File: src/rtl/cirno_pkg.sv
// Shared types and constants for the cirno core run controller.
// Holds the run FSM state type and the program-rotation helper.
package cirno_pkg;

    typedef enum logic [1:0] {
        IDLE   = 2'd0,
        LAUNCH = 2'd1,
        RUN    = 2'd2,
        DONE   = 2'd3
    } run_state_t;

    localparam int MAX_PROG = 4;
    localparam int PROG_IDW = 2;

    // Next program index in the rotation, wrapping after nprog-1.
    function automatic logic [PROG_IDW-1:0] next_prog(
        input logic [PROG_IDW-1:0] id,
        input int                  nprog
    );
        return (int'(id) == nprog - 1) ? '0 : id + 1'b1;
    endfunction

endpackage

File: src/rtl/run_wdog.sv
// Saturating up-counter with clear, enable and terminal-count flag.
// LIMIT=0 disables the terminal count; used for watchdog and cycle count.
module run_wdog #(
    parameter int W     = 16,
    parameter int LIMIT = 0
) (
    input  logic         clk,
    input  logic         reset,
    input  logic         clr,
    input  logic         en,
    output logic [W-1:0] cnt,
    output logic         tc
);

    localparam logic [W-1:0] TC_VAL = W'(LIMIT - 1);

    // Count enabled cycles, holding at all-ones instead of wrapping.
    always_ff @(posedge clk) begin
        if (reset || clr) begin
            cnt <= '0;
        end else if (en && (cnt != '1)) begin
            cnt <= cnt + 1'b1;
        end
    end

    assign tc = (LIMIT != 0) && (cnt == TC_VAL);

endmodule

File: src/rtl/run_ctrl.sv
// Run controller: init edge -> launch program, watch halt/watchdog -> done.
// Optional RUN_CTRL_CYCLE_COUNT_EN adds a 32-bit RUN cycle counter output.
module run_ctrl
    import cirno_pkg::*;
#(
    parameter int IW     = 10,
    parameter int NPROG  = 3,
    parameter int START0 = 0,
    parameter int START1 = 256,
    parameter int START2 = 512,
    parameter int START3 = 768,
    parameter int TMO    = 65535,
    parameter int TW     = 16
) (
    input  logic                clk,
    input  logic                reset,
    input  logic                init,
    input  logic                halt,
    output logic                pc_load,
    output logic [IW-1:0]       pc_start,
    output logic                core_en,
    output logic                done,
    output logic                busy,
    output logic [PROG_IDW-1:0] prog_id,
    output logic                timeout
`ifdef RUN_CTRL_CYCLE_COUNT_EN
    ,
    output logic [31:0]         cycles
`endif
);

    run_state_t          state;
    logic                init_q;
    logic                launch_ev;
    logic                go_launch;
    logic                run_en;
    logic                wd_tc;
    logic [TW-1:0]       wd_unused_cnt;
    logic [PROG_IDW-1:0] id_nxt;

    function automatic logic [IW-1:0] start_of(
        input logic [PROG_IDW-1:0] id
    );
        case (id)
            2'd0:    return IW'(START0);
            2'd1:    return IW'(START1);
            2'd2:    return IW'(START2);
            default: return IW'(START3);
        endcase
    endfunction

    assign launch_ev = init & ~init_q;
    assign run_en    = (state == RUN);

    // Decide whether a launch is accepted and which program it starts.
    always_comb begin
        go_launch = 1'b0;
        id_nxt    = prog_id;
        if (launch_ev && (state == IDLE)) begin
            go_launch = 1'b1;
        end else if (launch_ev && (state == DONE)) begin
            go_launch = 1'b1;
            id_nxt    = next_prog(prog_id, NPROG);
        end
    end

    // Run FSM plus launch bookkeeping (program index, start PC, timeout).
    always_ff @(posedge clk) begin
        if (reset) begin
            state    <= IDLE;
            init_q   <= 1'b0;
            prog_id  <= '0;
            pc_start <= '0;
            timeout  <= 1'b0;
        end else begin
            init_q <= init;
            case (state)
                IDLE:    if (launch_ev) state <= LAUNCH;
                LAUNCH:  state <= RUN;
                RUN:     if (halt || wd_tc) state <= DONE;
                DONE:    if (launch_ev) state <= LAUNCH;
                default: state <= IDLE;
            endcase
            if (go_launch) begin
                prog_id  <= id_nxt;
                pc_start <= start_of(id_nxt);
                timeout  <= 1'b0;
            end
            if (run_en && !halt && wd_tc) begin
                timeout <= 1'b1;
            end
        end
    end

    // Outputs decode directly from the registered state.
    always_comb begin
        pc_load = (state == LAUNCH);
        core_en = (state == RUN);
        done    = (state == DONE);
        busy    = (state == LAUNCH) || (state == RUN);
    end

    run_wdog #(
        .W     (TW),
        .LIMIT (TMO)
    ) u_wdog (
        .clk   (clk),
        .reset (reset),
        .clr   (go_launch),
        .en    (run_en),
        .cnt   (wd_unused_cnt),
        .tc    (wd_tc)
    );

`ifdef RUN_CTRL_CYCLE_COUNT_EN
    logic cyc_unused_tc;

    run_wdog #(
        .W     (32),
        .LIMIT (0)
    ) u_cyc (
        .clk   (clk),
        .reset (reset),
        .clr   (go_launch),
        .en    (run_en),
        .cnt   (cycles),
        .tc    (cyc_unused_tc)
    );
`endif

endmodule

File: config.mk
export PLATFORM = ihp-sg13g2
export DESIGN_NAME = run_ctrl
export DESIGN_NICKNAME = d
export VERILOG_FILES = /design/src/rtl/cirno_pkg.sv /design/src/rtl/run_wdog.sv /design/src/rtl/run_ctrl.sv
export SDC_FILE = /design/constraint.sdc
export NUM_CORES = 1
export LEC_CHECK = 0
export BUFFER_PORTS_ARGS = -buffer_cell sg13g2_buf_2
export CORE_UTILIZATION = 38
export CTS_BUF_LIST = sg13g2_buf_8
export CTS_CLUSTER_SIZE = 8
export DETAILED_ROUTE_END_ITERATION = 6
export PLACE_DENSITY_LB_ADDON = 0.3
export SYNTH_ARGS = -nofsm -noshare
export SYNTH_HDL_FRONTEND = slang
export SYNTH_SLANG_ARGS = --single-unit
File: constraint.sdc
create_clock -name clk -period 2.2 [get_ports clk]
set_input_delay 0.44 -clock clk [delete_from_list [all_inputs] [get_ports clk]]
set_output_delay 0.44 -clock clk [all_outputs]
set_load 0.01 [all_outputs]
==> reports/results.ini, run 1 <==
[route]
drc=0
vias=979
final_antenna_net_count=0
dr.pass1.iters=4
wl_um=3666
viasPerCell=5.531
avgRoutedWirePerCell_um=20.71
first_iter_violations=96

[floorplan]
core_um2=5378
die_x_um=110.4
die_h_um=110.4
start_util=0.4018
row_count=19
dieArea_um2=12190
taps=0
ios=21

[placed_design]
dp_cells=170
place.gp.congestion=0.4858
place.port_buffers=12
dpl_worst_slack_ns=0.7916
dp_hpwl_um=2915

[sta]
fin_skew_ns=0.001676
worstMarginPinSlew_ns=0.3225
max_freq_mhz=732.8
slew-limit-headroom=0.8714
hold_viol_final=0
fanout_violations=0
fin_crit_sh=0.6203
slew_violations=0
setup_viol=0
fin_crit_ns=1.365
hold-worst-slack_ns=0.2917
postLayoutSetupSlackWorst_ns=0.8354
rsz0062_at_grt=no
finalSetupTns_ns=0

[synth]
yosysTopAreaCell=dfrbpq_1
synth_area_um2=2161
synth_seq_cells=22
yosysSeqAreaShare=0.4987
yosys-top-cells-count=22 x dfrbpq_1, 14 x nor2_1, 12 x buf_1, 11 x nor3_1
ys.flop_type=dfrbpq_1
yosysMostFrequentCell=dfrbpq_1
synth_cells=139
yosys_warnings=1
ys_top_cells_by_area=dfrbpq_1 50%, nor2_1 4.7%, nor3_1 4.6%
netlist-cell-type-count=25
syn_avg_cell_area_um2=15.55
synth_top_area_frac=0.4987

[global_routing]
grt_max_degree=9
grt-ovfl-total=0
grt_pass1_wl_um=5904
grt_pass1_vias=990
antenna_found_initial=0
grt_util_all_layers=0.04505

[clock_network]
clockRootBuffer=buf_8
clk_pin_slew_worst_paths_ns=0.03
hold_buffers=0
numCtsBuffers=5
cts.sinks=22
postCtsResizedCells=0
cts_tree=done
post-cts-setup-buffers=0
clkLatencyLatePin_ns=0.14
htree_num_levels=2
clock_path_buffers=2

[final_layout]
finalNonFillerCells=177
n_antenna_cell=0
final_core_util=0.4717
fin_nets=181
drive_above_1_share=0.1017
syn_to_final_growth_pct=17.38

[worst_setup_path]
r2r-end=u_wdog.cnt[14]
crit_start=state[1]
cp_max_fo=7
cp_slowest_cell=nor4_2
crit_path_max_incr_delay_ns=0.28
cp_data_arrival_time_ns=1.37
worstPathRequired_ns=2.20
r2r_setup_slack_ns=0.84
end_kind=flip-flop
startpoint_type=flip-flop
r2r_cells=5
r2r-start=state[1]
crit_chain=nand3b_1, nor4_2, buf_1, nand3_1, a221oi_1
critPathKind=reg -> reg

[pwr]
p_seq_frac=0.637
p_sw_uw=133.6
clock_power_share=0.313
p_leak_uw=0.1817
power_density_nw_per_um2=342.7
power_frac_comb=0.050
p_int_uw=735.6
swShare=0.1537
irDropWorstVdd_uv=2220

[min_path]
hold-path-endpoint=timeout
hp-start=timeout
hold_path_class=reg -> reg
whs_path_depth=2

[run_status]
status=finished, final reports clean

[job]
drv_cap=0

## layout by cell type (no fill, tap or decap), drive strengths merged, types with 3 or more instances in the layout
cell,Yosys,final
buf,12,20
nor2,14,14
nor3,11,11
nand2,5,5
and2,5,5
mux2,4,4
nor2b,8,8
o21ai,6,6
and3,3,3
nand2b,4,4
inv,9,11
dfrbpq,22,22
tiehi,1,22
a21oi,9,9
nand4,5,5
nor4,5,5
nand3,5,5
tielo,1,8
## area by class of cell
cell class | count | area [µm²]
clock inverter | 2 | 10.89
fill | 344 | 2841
multi-input combinational | 94 | 932.6
timing repair buffer | 15 | 130.6
tie | 30 | 217.7
inverter | 9 | 48.99
sequential | 22 | 1078
clock buffer | 5 | 117.9
## worst max-delay path, delay by kind of cell, from the launching register on
kind	cells	cell delay (ns)
AND/OR/NAND/NOR	3	0.65
flip-flops	1	0.24
buffers and inverters	1	0.18
AO/OA/AOI/OAI	1	0.16
## routing by layer
layer,GRT usage,vias to the layer above,wire length [µm]
Metal5,0,-,0
Metal4,0,0,83
Metal3,0.06453,22,1507
Metal2,0.1235,420,2075
Metal1,-,537,-
## through the flow
stage / total power [µW] / instance area [µm²]
floorplan: 588.6 / 2364
detailed placement: 601.2 / 2408
global placement: 599.6 / 2408
CTS: 878.3 / 2537
finish: 869.4 / 2537
global route: 904.8 / 2537
## power by group through the flow
| stage | clock (µW) | combinational (µW) | sequential, µW |
|---|---|---|---|
| after floorplan | 0 | 31.1 | 557 |
| after global placement | 0 | 41.6 | 558 |
| after detailed placement | 0 | 42.4 | 559 |
| after CTS | 282 | 42.6 | 554 |
| after global routing | 302 | 48.7 | 554 |
| final | 272 | 43.1 | 554 |
## flip-flops by register name, summed over array words and instances, names as in the netlist
register	flops
u_wdog.cnt	16
pc_start	2
state	2
init_q	1
timeout	1
## logic make-up (layout without fill, tap and decap cells)
| family | after synthesis | after routing | synth area share |
|---|---|---|---|
| compound gates | 18 | 18 | 0.08228 |
| xor+xnor | 1 | 1 | 0.006717 |
| buf+inv | 21 | 31 | 0.06297 |
| flops | 22 | 22 | 0.4987 |
| mux | 4 | 4 | 0.03359 |
| other cells | 2 | 30 | 0.006717 |
| simple gates | 71 | 71 | 0.3090 |
## how the worst max path moves through the flow
| stage | end | slack, ns | depth (start not counted) |
|---|---|---|---|
| after detailed placement | u_wdog.cnt[5] | 0.79 | 6 |
| after global routing | state[0] | 0.70 | 4 |
| after CTS | u_wdog.cnt[14] | 0.83 | 5 |
| after global placement | u_wdog.cnt[5] | 0.82 | 6 |
| after floorplan | u_wdog.cnt[5] | 1.04 | 5 |
| final | u_wdog.cnt[14] | 0.84 | 5 |
No activity file was read; power rests on OpenSTA's default activity.
==> run 2: changes to the inputs <==
clock period = 1.3 ns   (was 2.2 ns; I/O delays follow)
==> run 2 against run 1 <==
Effect of this change:
- clock power is 68% higher
- critical path type unchanged
- register-to-register slack worse by 0.74 ns
- sequential share of layout area is 1.2 points lower
- worst hold slack worse by 0.016 ns
- total power is 69% higher
- via count is 5.0% higher
- critical path depth stayed put
- first-iteration DRC count is 18% lower
- flip-flop and latch count stayed put
- highest routed layer unchanged
- wire length is 0.35% lower
- cell area is 2.8% higher
==> reports/results.ini, run 2 (synthesized netlist as in run 1, its figures left out) <==
[final_layout]
drive_above_1_share=0.1081  ; +0.006413
final_cell_mix=22 x dfrbpq_1, 22 x tiehi, 14 x nor2_1
syn_to_final_growth_pct=20.65
fin_nets=189  ; +4.4%
reg.largest.list=u_wdog.cnt: 16 flops, pc_start: 2 flops, state: 2 flops
regMostFlops=u_wdog.cnt
n_antenna_cell=0  ; unchanged
finalNonFillerCells=185  ; +4.5%
largest_reg_flops=16  ; unchanged

[placed_design]
dp_cells=176  ; +3.5%
place.gp.congestion=0.4858  ; unchanged
place.port_buffers=12  ; unchanged
dp_hpwl_um=2878  ; -1.3%

[worst_setup_path]
startpoint_type=flip-flop
critPathTopFamily=simple AND/OR/NAND/NOR gates
cp_slowest_cell=nor4_2
cp_max_fo=5  ; -2
crit_buf_inv=1  ; unchanged
worstPathRequired_ns=1.30  ; -0.90 ns
crit_path_max_incr_delay_ns=0.22  ; -0.06 ns
critPathKind=reg -> reg
r2r-start=u_wdog.cnt[5]
r2r_cells=5  ; unchanged
end_kind=flip-flop
crit_chain=nand4_1, buf_1, nor4_2, nand3_1, a221oi_1
r2r-end=u_wdog.cnt[14]
r2r_setup_slack_ns=0.1  ; -0.74 ns
cp_data_arrival_time_ns=1.20  ; -0.17 ns

[pwr]
power_frac_comb=0.055  ; +0.005
p_sw_uw=222.2  ; +66%
p_leak_uw=0.1808  ; -0.50%
irDropWorstVdd_uv=4437  ; +100%
p_int_uw=1247  ; +70%
p_seq_frac=0.635  ; -0.002
clock_power_share=0.310  ; -0.003
power_density_nw_per_um2=563.7  ; +64%
swShare=0.1512  ; -0.002466

[floorplan]
core_um2=5378  ; unchanged
dieArea_um2=12190  ; unchanged
die_x_um=110.4  ; unchanged
ios=21  ; unchanged
die_h_um=110.4  ; unchanged
taps=0  ; unchanged
row_count=19  ; unchanged
start_util=0.4018  ; unchanged

[route]
viasPerCell=5.557  ; +0.46%
dr.pass1.iters=4  ; unchanged
vias=1028  ; +5.0%
final_antenna_net_count=0  ; unchanged
first_iter_violations=79  ; -18%
drc=0  ; unchanged
wl_um=3653  ; -0.35%
avgRoutedWirePerCell_um=19.75  ; -4.7%

[min_path]
hold_path_class=in -> reg
hp-start=init
hold-path-endpoint=init_q
whs_path_depth=2  ; unchanged

[clock_network]
clkLatencyLatePin_ns=0.14  ; about the same
clk_pin_slew_worst_paths_ns=0.03  ; about the same
htree_num_levels=2  ; unchanged
clock_path_buffers=2  ; unchanged
hold_buffers=0  ; unchanged
numCtsBuffers=5  ; unchanged
cts_tree=done
clockRootBuffer=buf_8
cts.sinks=22  ; unchanged

[sta]
max_freq_mhz=832.0  ; +14%
fin_crit_ns=1.202  ; -0.1626 ns
slew-limit-headroom=0.8814  ; +0.009978
finalSetupTns_ns=0  ; unchanged
fin_crit_sh=0.9246  ; +0.3043
hold_viol_final=0  ; unchanged
slew_violations=0  ; unchanged
fanout_violations=0  ; unchanged
fin_skew_ns=0.001123  ; -0.0005533 ns
setup_viol=0  ; unchanged
rsz0062_at_grt=no
worstMarginPinSlew_ns=0.2975  ; -0.02502 ns

[run_status]
status=finished, final reports clean

[global_routing]
grt-ovfl-total=0  ; unchanged
grt_max_degree=9  ; unchanged
grt_pass1_vias=1046  ; +5.7%
grt_pass1_wl_um=6228  ; +5.5%
grt_util_all_layers=0.04709  ; +0.002036
antenna_found_initial=0  ; unchanged

[job]
drv_cap=0  ; unchanged

[run 2: area by class of cell]
type / count / area (µm²)
inverter: 9 / 48.99
clock inverter: 2 / 10.89
timing repair buffer: 23 / 190.5
fill: 324 / 2771
sequential: 22 / 1078
tie: 30 / 217.7
multi-input combinational: 94 / 943.5
clock buffer: 5 / 117.9
[run 2: routing by layer]
layer   track usage  up-vias  wire length, µm
Metal5            0        -                0
Metal4            0        0               76
Metal3      0.06836       13             1522
Metal2       0.1279      458             2055
Metal1            -      557                -
[run 2: how the worst max path moves through the flow]
stage                        startpoint        endpoint  slack (ns)  cells after the start
after global routing      u_wdog.cnt[4]  u_wdog.cnt[14]       0.009                      5
final                     u_wdog.cnt[5]  u_wdog.cnt[14]         0.1                      5
after CTS                 u_wdog.cnt[6]   u_wdog.cnt[4]        0.07                      5
after floorplan                state[1]  u_wdog.cnt[14]        0.18                      5
after detailed placement  u_wdog.cnt[6]   u_wdog.cnt[4]        0.08                      5
after global placement    u_wdog.cnt[5]   u_wdog.cnt[4]        0.14                      5
[run 2: what timing repair did]
item / in CTS / in global routing
setup endpoints to repair: 0 / 6
setup buffers: 0 / 2
resized for setup: 0 / 2
[run 2: worst register-to-register path: stages, from the launching register on]
cell and delay [ns]:
dfrbpq_1 0.20, nand4_1 0.20, buf_1 0.12, nor4_2 0.22, nand3_1 0.14, a221oi_1 0.17
[run 2: metrics by stage]
step	util	hold WS, ns	power (µW)	instance area, µm²	setup slack (ns)
2_1_floorplan	-	0.2747	996.0	2364	0.1786
3_3_place_gp	0.4558	0.2981	1018	2451	0.1383
3_5_place_dp	0.4558	0.3006	1020	2451	0.08034
4_1_cts	0.4798	0.2704	1486	2580	0.06761
5_1_grt	0.4848	0.2776	1531	2607	0.008629
6_report	0.4848	0.2754	1470	2607	0.09804
[run 2: power groups by stage]
stage | clock network, µW | logic [µW] | registers [µW]
CTS | 473 | 79.4 | 933
global route | 506 | 92.0 | 933
global placement | 0 | 77.8 | 941
floorplan | 0 | 52.6 | 943
detailed placement | 0 | 79.1 | 941
finish | 456 | 80.4 | 933
